$ cat src/rtl/juego_pkg.sv
// Shared types and constants for the board-game turn controller.
package juego_pkg;

  typedef enum logic [1:0] {
    WAIT_LOCAL,
    WAIT_REMOTE,
    ISSUE,
    DONE
  } turno_state_t;

  localparam logic [2:0] FRAME_HDR      = 3'b101;
  localparam logic       JUGADOR_LOCAL  = 1'b0;
  localparam logic       JUGADOR_REMOTO = 1'b1;

  function automatic logic jugada_legal(input logic [2:0] j, input int max_j);
    return int'({29'b0, j}) <= max_j;
  endfunction

endpackage

$ cat src/rtl/spi_frame_rx.sv
// SPI slave receiver oversampled in the clk domain: synchronisers, sck edge
// detect and an MSB-first 8-bit shifter emitting a one-cycle frame strobe.
module spi_frame_rx #(
  parameter int SYNC_STAGES = 2
) (
  input  logic       clk,
  input  logic       rst,
  input  logic       sck,
  input  logic       mosi,
  input  logic       ss_n,
  output logic       frame_valid,
  output logic [7:0] frame_byte
);

  logic [SYNC_STAGES-1:0] sck_sync;
  logic [SYNC_STAGES-1:0] mosi_sync;
  logic [SYNC_STAGES-1:0] ss_sync;
  logic                   sck_prev;
  logic                   sck_s;
  logic                   mosi_s;
  logic                   ss_s;
  logic                   sck_rise;
  logic [2:0]             bit_cnt;
  logic [6:0]             shift_q;

  // NOTE: the synchronisers and edge-detect flop carry no reset so they keep
  // tracking the pins through rst; otherwise a high sck at release looks like an edge.
  always_ff @(posedge clk) begin
    sck_sync  <= {sck_sync[SYNC_STAGES-2:0], sck};
    mosi_sync <= {mosi_sync[SYNC_STAGES-2:0], mosi};
    ss_sync   <= {ss_sync[SYNC_STAGES-2:0], ss_n};
    sck_prev  <= sck_s;
  end

  assign sck_s    = sck_sync[SYNC_STAGES-1];
  assign mosi_s   = mosi_sync[SYNC_STAGES-1];
  assign ss_s     = ss_sync[SYNC_STAGES-1];
  assign sck_rise = sck_s & ~sck_prev;

  always_ff @(posedge clk) begin
    if (rst) begin
      bit_cnt     <= '0;
      shift_q     <= '0;
      frame_valid <= 1'b0;
      frame_byte  <= '0;
    end else begin
      frame_valid <= 1'b0;
      if (ss_s) begin
        bit_cnt <= '0;
      end else if (sck_rise) begin
        shift_q <= {shift_q[5:0], mosi_s};
        bit_cnt <= bit_cnt + 3'd1;
        if (bit_cnt == 3'd7) begin
          frame_valid <= 1'b1;
          frame_byte  <= {shift_q, mosi_s};
        end
      end
    end
  end

endmodule

$ cat src/rtl/turno_jugada_ctrl.sv
// Turn controller: admits the local (button) or remote (SPI) move whose turn it
// is, hands it to game logic over valid/ready, and passes the turn on timeout.
module turno_jugada_ctrl
  import juego_pkg::*;
#(
  parameter int CLK_HZ         = 50_000_000,
  parameter int TURN_TIMEOUT_S = 30,
  parameter int MAX_JUGADA     = 6,
  parameter int SYNC_STAGES    = 2
) (
  input  logic       clk,
  input  logic       rst,
  input  logic       sck,
  input  logic       mosi,
  input  logic       ss_n,
  input  logic       btn_valid,
  input  logic [2:0] btn_jugada,
  input  logic       move_ready,
  input  logic       game_over,
  output logic       move_valid,
  output logic [2:0] jugada_out,
  output logic       jugador_out,
  output logic       turno,
  output logic       timeout,
  output logic       ack_out,
  output logic       err_frame
);

  localparam longint        TURN_CYCLES = longint'(CLK_HZ) * longint'(TURN_TIMEOUT_S);
  localparam int            TW          = $clog2(TURN_CYCLES);
  localparam logic [TW-1:0] TIMER_LAST  = TW'(TURN_CYCLES - 1);

  turno_state_t  state_q, state_d;
  logic [TW-1:0] timer_q, timer_d;
  logic [2:0]    jugada_q, jugada_d;
  logic          jugador_q, jugador_d;
  logic          ack_q, ack_d;
  logic          err_q, err_d;
  logic          timeout_q, timeout_d;

  logic          frame_valid;
  logic [7:0]    frame_byte;
  logic          frame_good;
  logic          btn_good;
  logic          timer_done;
  logic          unused_frame_bits;

  spi_frame_rx #(.SYNC_STAGES(SYNC_STAGES)) u_rx (
    .clk         (clk),
    .rst         (rst),
    .sck         (sck),
    .mosi        (mosi),
    .ss_n        (ss_n),
    .frame_valid (frame_valid),
    .frame_byte  (frame_byte)
  );

  assign unused_frame_bits = ^frame_byte[4:3];
  assign frame_good = (frame_byte[7:5] == FRAME_HDR) && jugada_legal(frame_byte[2:0], MAX_JUGADA);
  assign btn_good   = btn_valid && jugada_legal(btn_jugada, MAX_JUGADA);
  assign timer_done = (timer_q == TIMER_LAST);

  // NOTE: every next-state signal is defaulted before the case so no path leaves
  // one unassigned; the timer default of zero also gives the clear-on-entry behaviour.
  always_comb begin
    state_d   = state_q;
    timer_d   = '0;
    jugada_d  = jugada_q;
    jugador_d = jugador_q;
    ack_d     = ack_q;
    err_d     = err_q;
    timeout_d = 1'b0;

    if (frame_valid && state_q != WAIT_REMOTE) err_d = 1'b1;

    case (state_q)
      WAIT_LOCAL: begin
        if (game_over) begin
          state_d = DONE;
        end else if (btn_good) begin
          jugada_d  = btn_jugada;
          jugador_d = JUGADOR_LOCAL;
          state_d   = ISSUE;
        end else if (timer_done) begin
          timeout_d = 1'b1;
          state_d   = WAIT_REMOTE;
        end else begin
          timer_d = timer_q + TW'(1);
        end
      end
      WAIT_REMOTE: begin
        if (frame_valid && !frame_good) err_d = 1'b1;
        if (game_over) begin
          state_d = DONE;
        end else if (frame_valid && frame_good) begin
          jugada_d  = frame_byte[2:0];
          jugador_d = JUGADOR_REMOTO;
          ack_d     = ~ack_q;
          state_d   = ISSUE;
        end else if (timer_done) begin
          timeout_d = 1'b1;
          state_d   = WAIT_LOCAL;
        end else begin
          timer_d = timer_q + TW'(1);
        end
      end
      ISSUE: begin
        if (move_ready) begin
          if (game_over)                        state_d = DONE;
          else if (jugador_q == JUGADOR_REMOTO) state_d = WAIT_LOCAL;
          else                                  state_d = WAIT_REMOTE;
        end
      end
      DONE: ;
    endcase
  end

  always_ff @(posedge clk) begin
    if (rst) begin
      state_q   <= WAIT_LOCAL;
      timer_q   <= '0;
      jugada_q  <= '0;
      jugador_q <= 1'b0;
      ack_q     <= 1'b0;
      err_q     <= 1'b0;
      timeout_q <= 1'b0;
    end else begin
      state_q   <= state_d;
      timer_q   <= timer_d;
      jugada_q  <= jugada_d;
      jugador_q <= jugador_d;
      ack_q     <= ack_d;
      err_q     <= err_d;
      timeout_q <= timeout_d;
    end
  end

  assign move_valid  = (state_q == ISSUE);
  assign jugada_out  = jugada_q;
  assign jugador_out = jugador_q;
  assign turno       = (state_q == WAIT_REMOTE) || (state_q == ISSUE && jugador_q == JUGADOR_REMOTO);
  assign timeout     = timeout_q;
  assign ack_out     = ack_q;
  assign err_frame   = err_q;

endmodule

$ cat config.mk
export PLATFORM = asap7
export DESIGN_NAME = turno_jugada_ctrl
export DESIGN_NICKNAME = d
export VERILOG_FILES = /design/src/rtl/juego_pkg.sv /design/src/rtl/spi_frame_rx.sv /design/src/rtl/turno_jugada_ctrl.sv
export SDC_FILE = /design/constraint.sdc
export NUM_CORES = 1
export LEC_CHECK = 0
export BUFFER_PORTS_ARGS = -buffer_cell BUFx4_ASAP7_75t_R
export CAP_MARGIN = 20
export CORE_AREA = 3 3 13.6 13.8
export CORNER = WC
export DETAILED_ROUTE_END_ITERATION = 16
export DIE_AREA = 0 0 16.6 16.8
export RECOVER_POWER = 25
export SYNTH_ARGS = -nofsm -noshare
export SYNTH_HDL_FRONTEND = slang
export SYNTH_SLANG_ARGS = --single-unit
$ cat constraint.sdc
# times in ps, capacitances in fF
create_clock -name clk -period 520 [get_ports clk]
set_input_delay 26 -clock clk [delete_from_list [all_inputs] [get_ports clk]]
set_output_delay 26 -clock clk [all_outputs]
set_load 2 [all_outputs]
==> out/metrics.cfg, run 1 <==
[pwr]
leakagePower_nw = 607
power_density_nw_per_um2 = 4660
max-vdd-ir-drop_mv = 2.59

[sta]
setup_viol = 0
tightest_slew_ps = 120
final_max_slew_viol_count = 0
fin_setup_tns_ps = 0
layout_min_cycle_time_ps = 495
skew_ps = 8.88
relSlewSlack_pct = 62.6
hold_viol = 0
setup_slack_ps = 24.5
fin_crit_sh_pct = 95.3
fmax_ghz = 2.02
grt_setup_unrepaired = false

[floorplan]
die_w_um = 16.6
fp-row-count = 39
ioPinCount = 20
fp.dieH_um = 16.8
initial_core_util_pct = 39.7
coreArea_um2 = 111
design.die.area_um2 = 279

[flow_run]
max_cap_viol_count = 0

[finish]
ff_latch_area_um2 = 18.7
drive_gt1_share_pct = 30.4
nFillCells = 551
antenna_cells = 0
multi_input_area_um2 = 21.1
stdcell_count = 447
nets = 375
syn_to_final_growth_pct = 13.3

[clock_tree]
clkTransAtPathRegs_ps = 52
cts_sinks = 64
h-tree-depth = 3
tritoncts = done
worstSkewPairLatency_ps = 95
cts_buffer_depth = 2
post_cts.repair.setup_buffers = 0
numCtsBuffers = 9
cts_root_buf = BUFx2

[drt]
drc = 0
wl_per_cell_um = 1.68
wirelength_um = 752
viasPerCell = 6.44
dr.first_iter.drc_count = 87
ant_nets = 0
first_pass_iters = 4
dr_total_vias = 2880

[synthesis]
synthesis.nets = 350
synth_area_um2 = 44.0
synth_seq_cells = 64
ys_types = 29
synth_cells = 339
ys_seq_area_share_pct = 42.4
yosys_warnings = 1
syn_area_per_cell_um2 = 0.130

[global_route]
grt_max_degree = 22
grt_pass1_wl_mm = 1.24
gr-total-overflow = 0
track_usage_pct = 3.32
first_global_vias = 2727

[place]
dp.cells = 418
io_buffer_count = 19
pre_cts_slack_ps = 37.6
globalplace.congestion = 0.520
hpwlAfterDp_um = 551

[critical_path]
r2r_setup_slack_ps = 25
start_kind = flip-flop
worst_setup_path_end_kind = flip-flop
critPathRequiredTime_ps = 593
arrival_ps = 569
path_class = reg2reg
cp_max_fo = 7

[worst_hold_path]
hold_path.class = in2reg

[status]
status = finished, final reports clean

==> through the flow <==
stage               util, %  power, mW  area (µm²)  hold WS, ps
floorplan                 -      0.135        44.0         9.98
global placement       42.2      0.139        46.8         46.5
detailed placement     42.2      0.139        46.8         46.6
CTS                    44.9      0.233        49.8         7.94
global route           44.9      0.238        49.8         4.34
finish                 44.9      0.232        49.8         10.9
==> cell type report <==
cell class                      instances  area share (%)
Tap cell                               78            4.56
Inverter                               36            3.16
Timing Repair Buffer                   49            8.43
Clock buffer                           14            3.86
Clock inverter                          2           0.293
Sequential cell                        64            37.4
Multi-Input combinational cell        204            42.2
==> Yosys cell counts <==
cell | n | area, µm²
AND2x2 | 7 | 0.612
AND3x1 | 25 | 2.19
AND3x2 | 1 | 0.102
AND4x1 | 9 | 0.919
AND5x1 | 4 | 0.467
AO21x1 | 4 | 0.350
AO22x1 | 1 | 0.131
AO31x2 | 2 | 0.467
AOI211x1 | 4 | 0.700
AOI21x1 | 3 | 0.350
AOI221x1 | 1 | 0.204
BUFx2 | 29 | 2.11
BUFx3 | 5 | 0.437
BUFx6f | 1 | 0.146
DFFHQNx1 | 64 | 18.7
INVx1 | 36 | 1.57
NAND2x1 | 42 | 3.67
NAND3x1 | 2 | 0.321
NOR2x1 | 5 | 0.437
NOR3x1 | 2 | 0.321
OA211x2 | 19 | 2.22
OA21x2 | 1 | 0.102
OAI21x1 | 11 | 1.28
OR2x2 | 11 | 0.962
OR3x1 | 19 | 1.66
OR4x1 | 20 | 2.04
OR5x1 | 5 | 0.583
XNOR2x2 | 1 | 0.160
XOR2x2 | 5 | 0.802
==> layout by cell type (no fill, tap or decap), types with 19 or more instances in the layout <==
| master | instances |
|---|---|
| AND3x1 | 25 |
| OR4x1 | 20 |
| INVx1 | 36 |
| NAND2x1 | 42 |
| DFFHQNx1 | 64 |
| BUFx2 | 39 |
| OR3x1 | 19 |
| OA211x2 | 19 |
| BUFx4 | 19 |
==> cell families after synthesis <==
kind of cell    synth area share [%]
flops                           42.4
simple gates                    32.5
xor+xnor                        2.19
buf+inv                         9.71
compound gates                  13.2
==> worst max-delay path: stages (launching register included) <==
cell	delay, ps
DFFHQNx1	101
OR5x1	86
OR5x1	91
OR4x1	100
XOR2x2	67
AND2x2	28
==> sequential cells by signal, indices dropped and copies added, names as in the netlist, 2 cells and up <==
register,cells
state_q,2
timer_q,31
u_rx.ss_sync,2
jugada_out,3
u_rx.shift_q,7
u_rx.frame_byte,6
u_rx.sck_sync,2
u_rx.mosi_sync,2
u_rx.bit_cnt,3
==> final timing paths <==
path / from / end / cells after the start
setup reg to reg: timer_q[2] / timer_q[15] / 5
hold / removal: move_ready / state_q[0] / 4
setup / recovery: timer_q[2] / timer_q[15] / 5
hold reg to reg: u_rx.mosi_sync[0] / u_rx.mosi_sync[1] / 1
==> report_power, final <==
| group | leakage [nW] | switching [mW] | total (mW) | internal (mW) |
|---|---|---|---|---|
| Combinational | 402 | 0.00857 | 0.0171 | 0.00812 |
| Sequential | 167 | 0.00173 | 0.118 | 0.116 |
| Clock | 37.5 | 0.0417 | 0.0972 | 0.0554 |
| Total | 607 | 0.0520 | 0.232 | 0.180 |
==> repair_timing <==
| action | 4_1_cts | 5_1_grt |
|---|---|---|
| gates resized for setup | 0 | 0 |
| hold endpoints to repair | 10 | 0 |
| hold buffers | 13 | 0 |
==> per-layer routing <==
metal	routed length, µm	GRT usage, %	vias up
M7	0	0	-
M5	26	1.09	0
M1	-	-	1207
M3	368	6.50	110
M4	49	1.55	34
M6	0	0	0
M2	308	6.98	1529
Power figures use the tool's default switching activity.
==> run 2, diff against run 1 <==
--- a/config.mk
+++ b/config.mk
@@ -11,7 +11,6 @@
 export CORNER = WC
 export DETAILED_ROUTE_END_ITERATION = 16
 export DIE_AREA = 0 0 16.6 16.8
-export RECOVER_POWER = 25
 export SYNTH_ARGS = -nofsm -noshare
 export SYNTH_HDL_FRONTEND = slang
 export SYNTH_SLANG_ARGS = --single-unit
==> constraint.sdc (replaced) <==
# times in ps, capacitances in fF
create_clock -name clk -period 628 [get_ports clk]
set_input_delay 31.4 -clock clk [delete_from_list [all_inputs] [get_ports clk]]
set_output_delay 31.4 -clock clk [all_outputs]
set_load 2 [all_outputs]
==> run 2 against run 1 <==
  * Flip-flop and latch count stayed put
  * Utilization decreased by 1.6 points
  * Final area shrank 3.5%
  * Non-clock buffer count down 15
  * Global-route usage is 0.077 points lower
  * Clock skew up 2.0 ps
  * Via count fell by 3.2%
  * Power is 26% lower
  * Critical path depth is the same
  * Final cell count fell by 3.4%
  * Critical endpoint is now timer_q[18]
  * Largest power group unchanged
  * Highest routed layer unchanged
==> out/metrics.cfg, run 2 (synthesis results as in run 1) <==
[pwr]
leakagePower_nw = 568  ; -6.4%
power_mw = 0.172  ; -26%
max-vdd-ir-drop_mv = 1.64  ; -37%
power_density_nw_per_um2 = 3570  ; -23%

[place]
io_buffer_count = 19  ; unchanged
globalplace.congestion = 0.502  ; -3.5%
pre_cts_slack_ps = 84.0  ; +46.4 ps
hpwlAfterDp_um = 527  ; -4.4%
dp.cells = 402  ; -3.8%

[clock_tree]
numCtsBuffers = 9  ; unchanged
h-tree-depth = 3  ; unchanged
cts_root_buf = BUFx2
clkTransAtPathRegs_ps = 54  ; +2 ps
post_cts_resized = 0  ; unchanged
cts_buffer_depth = 2  ; unchanged
cts_sinks = 64  ; unchanged
post_cts.repair.setup_buffers = 0  ; unchanged
worstSkewPairLatency_ps = 95  ; about the same
tritoncts = done

[finish]
ff_latch_area_um2 = 18.7  ; unchanged
final_cell_mix = DFFHQNx1 (64), NAND2x1 (42), INVx1 (36)
nets = 360  ; -4.0%
multi_input_area_um2 = 21.1  ; unchanged
reg_top3 = timer_q (31), u_rx.shift_q (7), u_rx.frame_byte (6)
antenna_cells = 0  ; unchanged
nFillCells = 538  ; -2.4%
top_register = timer_q
stdcell_count = 432  ; -3.4%
layout_commonest_cell = DFFHQNx1
largest_reg_flops = 31  ; unchanged
syn_to_final_growth_pct = 9.31
drive_gt1_share_pct = 27.4  ; -3.0 points

[global_route]
grt_pass1_wl_mm = 1.22  ; -1.1%
track_usage_pct = 3.24  ; -0.077 points
first_global_vias = 2656  ; -2.6%
gr-total-overflow = 0  ; unchanged
grt_max_degree = 32  ; +45%

[drt]
viasPerCell = 6.45  ; +0.17%
wl_per_cell_um = 1.69  ; +0.45%
wirelength_um = 730  ; -2.9%
dr_total_vias = 2788  ; -3.2%
ant_nets = 0  ; unchanged
dr.first_iter.drc_count = 85  ; -2.3%
drc = 0  ; unchanged
first_pass_iters = 3  ; -1

[floorplan]
die_w_um = 16.6  ; unchanged
initial_core_util_pct = 39.7  ; unchanged
coreArea_um2 = 111  ; unchanged
design.die.area_um2 = 279  ; unchanged
ioPinCount = 20  ; unchanged
fp-row-count = 39  ; unchanged
fp.dieH_um = 16.8  ; unchanged

[status]
status = finished, final reports clean

[sta]
tightest_slew_ps = 172  ; +52.7 ps
layout_min_cycle_time_ps = 552  ; +56.3 ps
relSlewSlack_pct = 46.2  ; -16 points
fin_setup_tns_ps = 0  ; unchanged
fin_crit_sh_pct = 87.9  ; -7.4 points
skew_ps = 10.9  ; +2.04 ps
final_max_slew_viol_count = 0  ; unchanged
fmax_ghz = 1.81  ; -10%
hold_viol = 0  ; unchanged
setup_viol = 0  ; unchanged
setup_slack_ps = 76.3  ; +51.7 ps
grt_setup_unrepaired = false

[critical_path]
path_class = reg2reg
arrival_ps = 641  ; +72 ps
start_kind = flip-flop
cp_max_fo = 31  ; +24
worst_setup_path_end_kind = flip-flop
critPathRequiredTime_ps = 717  ; +123 ps

[worst_hold_path]
hold_path.class = in2reg

[flow_run]
max_cap_viol_count = 0  ; unchanged

run 2: cell type report:
cell class	count	share of cell area [%]
Multi-Input combinational cell	204	43.8
Sequential cell	64	38.8
Timing Repair Buffer	34	6.31
Tap cell	78	4.73
Inverter	36	3.27
Clock buffer	13	2.52
Clock inverter	3	0.576
run 2: timing repair:
item,4_1_cts,5_1_grt
setup endpoints to repair,0,0
endpoints found under the hold margin,10,0
hold buffers,14,0
run 2: critical path, stage by stage (launching register included):
cell and delay [ps]:
DFFHQNx1 111, OR5x1 96, OR4x1 90, OR4x1 74, AND3x2 82, OA211x2 89
run 2: through the flow:
stage / util [%] / hold slack [ps] / area, µm²
after floorplan: - / 15.4 / 44.0
after global placement: 41.1 / 51.9 / 45.6
final: 43.4 / 13.5 / 48.1
after global routing: 43.4 / 4.93 / 48.1
after CTS: 43.4 / 10.6 / 48.1
after detailed placement: 41.1 / 52.0 / 45.6
run 2: path summary, 6_finish.rpt:
path              slack, ps           endpoint              start  cells after the start
hold / removal           14         state_q[1]         move_ready                      5
setup reg to reg         76        timer_q[18]         timer_q[0]                      5
setup / recovery         76        timer_q[18]         timer_q[0]                      5
hold reg to reg          63  u_rx.mosi_sync[1]  u_rx.mosi_sync[0]                      1
run 2: layer usage:
layer  global-route usage (%)  vias up  wire [µm]
M7                          0        -          0
M6                          0        0          0
M5                       1.15        0         30
M4                       1.39       27         41
M3                       6.25       83        349
M2                       6.97     1501        308
M1                          -     1177          -
run 2: power breakdown:
group / leakage, nW / total (mW) / switching, mW / internal (mW)
combinational: 377 / 0.0130 / 0.00640 / 0.00618
sequential: 167 / 0.0982 / 0.00194 / 0.0960
clock: 23.5 / 0.0607 / 0.0344 / 0.0263
==> run 3, diff against run 2 <==
--- a/config.mk
+++ b/config.mk
@@ -5,12 +5,13 @@
 export SDC_FILE = /design/constraint.sdc
 export NUM_CORES = 1
 export LEC_CHECK = 0
+export ABC_AREA = 1
 export BUFFER_PORTS_ARGS = -buffer_cell BUFx4_ASAP7_75t_R
 export CAP_MARGIN = 20
-export CORE_AREA = 3 3 13.6 13.8
+export CORE_AREA = 3 3 14.6 14.8
 export CORNER = WC
 export DETAILED_ROUTE_END_ITERATION = 16
-export DIE_AREA = 0 0 16.6 16.8
+export DIE_AREA = 0 0 17.6 17.8
 export SYNTH_ARGS = -nofsm -noshare
 export SYNTH_HDL_FRONTEND = slang
 export SYNTH_SLANG_ARGS = --single-unit
==> run 3 against run 2 <==
  * Register-to-register slack improved by 54 ps
  * Power grew 32%
  * Worst setup slack improved by 54 ps
  * Critical path depth rose by 2
  * Sequential share of layout area is 7.4 points lower
  * Clock-buffer cell count is 1 higher
  * Flip-flop and latch count stayed put
  * Critical path type unchanged
  * Die area rose by 12%
  * First-iteration DRC count is 21% lower
==> out/metrics.cfg, run 3 <==
[status]
status = finished, final reports clean

[sta]
grt_setup_unrepaired = false
fin_setup_tns_ps = 0  ; unchanged
layout_min_cycle_time_ps = 498  ; -53.7 ps
fmax_ghz = 2.01  ; +11%
fin_crit_sh_pct = 79.3  ; -8.6 points
hold_viol = 0  ; unchanged
relSlewSlack_pct = 39.3  ; -6.9 points
tightest_slew_ps = 194  ; +22.0 ps
setup_viol = 0  ; unchanged
final_max_slew_viol_count = 0  ; unchanged
skew_ps = 6.07  ; -4.86 ps

[floorplan]
initial_core_util_pct = 40.1  ; +0.46 points
fp-row-count = 42  ; +7.7%
ioPinCount = 20  ; unchanged
coreArea_um2 = 131  ; +18%
die_w_um = 17.6  ; +6.0%
fp.dieH_um = 17.8  ; +6.0%
design.die.area_um2 = 313  ; +12%

[critical_path]
path_class = reg2reg
crit_chain = INVx2 -> NOR2x1 -> NAND2x1 -> OAI21x1 -> NAND3x2 -> BUFx2 -> NOR3x2
critPathRequiredTime_ps = 713  ; -3 ps
max_stage_delay_ps = 108  ; -3 ps
worst_setup_path_end_kind = flip-flop
start_kind = flip-flop
cp_slowest_cell = NAND3x2
cp_max_fo = 11  ; -65%
arrival_ps = 583  ; -57 ps

[drt]
wirelength_m2_um = 357  ; +16%
wl_per_cell_um = 1.55  ; -8.0%
first_pass_iters = 4  ; +1
viasPerCell = 5.85  ; -9.4%
wl_m3_um = 368  ; +5.4%
ant_nets = 0  ; unchanged
dr_total_vias = 3005  ; +7.8%
routed.top_layer = M5
drc = 0  ; unchanged
wirelength_um = 799  ; +9.5%
routed-wl-m4_um = 49  ; +20%
dr.first_iter.drc_count = 67  ; -21%

[global_route]
track_usage_pct = 3.24  ; +0.0039 points
first_global_vias = 2807  ; +5.7%
grt_pass1_wl_mm = 1.32  ; +8.3%
gr-total-overflow = 0  ; unchanged
grt_max_degree = 22  ; -31%

[clock_tree]
post_cts_resized = 0  ; unchanged
numCtsBuffers = 9  ; unchanged
cts_sinks = 64  ; unchanged
clkTransAtPathRegs_ps = 34  ; -20 ps
worstSkewPairLatency_ps = 92  ; -3 ps
post_cts.repair.setup_buffers = 0  ; unchanged
h-tree-depth = 3  ; unchanged
cts_root_buf = BUFx4
tritoncts = done
cts_buffer_depth = 2  ; unchanged

[pwr]
clkPwrFrac_pct = 46.0  ; +11 points
switchingPower_mw = 0.0535  ; +25%
max-vdd-ir-drop_mv = 1.35  ; -18%
combinationalPowerShare_pct = 10.3  ; +2.8 points
power_mw = 0.226  ; +32%
power_density_nw_per_um2 = 3810  ; +6.7%
p_seq_share_pct = 43.8  ; -13 points
leakagePower_nw = 706  ; +24%
swShare_pct = 23.6  ; -1.3 points
internal_power_mw = 0.172  ; +34%

[synthesis]
synth.most_common_cell = DFFHQNx1
ys.flop_type = DFFHQNx1
yosys_warnings = 1  ; unchanged
synth_top_area_share_pct = 35.5  ; -6.9 points
synthTopCellsByArea = DFFHQNx1 (35%), NOR2x1 (7.2%), AOI21x1 (6.4%), NOR2x2 (5.8%), NAND2x1 (5.2%)
ys_types = 28  ; -3.4%
ys_seq_area_share_pct = 35.5  ; -6.9 points
async_flop_share_pct = 0  ; unchanged
synth_area_um2 = 52.6  ; +20%
synthesis.nets = 402  ; +15%
syn_area_per_cell_um2 = 0.135  ; +3.7%
synth.largest_area_cell = DFFHQNx1
synth_cells = 391  ; +15%
synth_seq_cells = 64  ; unchanged
synth_commonest_cells = DFFHQNx1 (64), INVx1 (55), NOR2x1 (43), NAND2x1 (31), AOI21x1 (29)

[place]
placed_area_um2 = 55.8  ; +22%
hpwlAfterDp_um = 629  ; +19%
io_buffer_count = 19  ; unchanged
dp.cells = 487  ; +21%
globalplace.congestion = 0.511  ; +2.0%

[finish]
largest_reg_flops = 31  ; unchanged
final_cell_area_um2 = 59.4  ; +23%
final_util_pct = 45.3  ; +1.9 points
syn_to_final_growth_pct = 12.9
reg_top3 = timer_q (31), u_rx.shift_q (7), u_rx.frame_byte (6)
nFillCells = 631  ; +17%
stdcell_count = 514  ; +19%
final_cell_mix = DFFHQNx1 (64), INVx1 (55), NOR2x1 (43)
antenna_cells = 0  ; unchanged
layout_commonest_cell = DFFHQNx1
top_register = timer_q
drive_gt1_share_pct = 30.2  ; +2.8 points
nets = 436  ; +21%

[flow_run]
max_cap_viol_count = 0  ; unchanged

[worst_hold_path]
hold_path.class = in2reg

[run 3: changes by cell type in the layout (fill, tap and decap cells not counted), sizes merged, moves of 5 or more]
cell | previous run | this run
AND2 | 7 | 15
OR5 | 5 | 0
OA211 | 19 | 0
AO21 | 4 | 25
INV | 39 | 63
NOR3 | 2 | 13
OR3 | 19 | 2
OR2 | 11 | 0
NOR2 | 5 | 64
NAND3 | 2 | 9
AOI21 | 3 | 29
OR4 | 20 | 2
XOR2 | 5 | 14
[run 3: final timing paths]
path,start,end,slack (ps),cells after the start
worst max-delay path,state_q[1],timer_q[29],130,7
worst min-delay path,rst,jugada_out[2],11,3
worst min register to register,u_rx.ss_sync[0],u_rx.ss_sync[1],58,1
worst max register to register,state_q[1],timer_q[29],130,7
[run 3: area by class of cell]
type | count | area [µm²] | area share [%]
Multi-Input combinational cell | 257 | 29.8 | 50.2
Sequential cell | 64 | 18.7 | 31.4
Timing Repair Buffer | 32 | 2.96 | 4.98
Inverter | 61 | 2.76 | 4.64
Clock buffer | 14 | 2.55 | 4.30
Tap cell | 84 | 2.45 | 4.12
Clock inverter | 2 | 0.204 | 0.344
[run 3: per-stage QoR]
stage	hold WS (ps)	worst slack [ps]
after global placement	51.9	153
final	10.8	130
after detailed placement	52.0	140
after CTS	8.24	133
after floorplan	15.4	249
after global routing	5.88	108
[run 3: cell families after synthesis]
group / after synthesis / share of synthesized area (%)
AND/OR/NAND/NOR: 172 / 37.7
AO/OA/AOI/OAI: 67 / 13.5
flip-flops: 64 / 35.5
XOR/XNOR: 18 / 5.49
buffers and inverters: 70 / 7.85
[run 3: worst max-delay path, delay by kind of cell, from the launching register on]
kind / cells / cell delay (ps)
simple gates: 4 / 216
buf+inv: 2 / 124
compound gates: 1 / 40
flops: 1 / 103
[run 3: per-layer routing]
metal / vias up / track usage (%)
M4: 31 / 1.44
M7: - / 0
M5: 0 / 1.28
M3: 94 / 5.67
M6: 0 / 0
M2: 1585 / 7.55
M1: 1295 / -
[run 3: power by group through the flow]
| stage | sequential (mW) | clock [mW] | combinational [mW] |
|---|---|---|---|
| 3_5_place_dp | 0.103 | 0 | 0.0226 |
| 6_report | 0.0990 | 0.104 | 0.0232 |
| 3_3_place_gp | 0.103 | 0 | 0.0224 |
| 4_1_cts | 0.0990 | 0.106 | 0.0235 |
| 5_1_grt | 0.0991 | 0.109 | 0.0246 |
| 2_1_floorplan | 0.103 | 0 | 0.0203 |
[run 3: repair_timing]
action	in CTS	in global routing
endpoints found under the hold margin	10	0
setup endpoints to repair	0	0
hold buffers	11	0
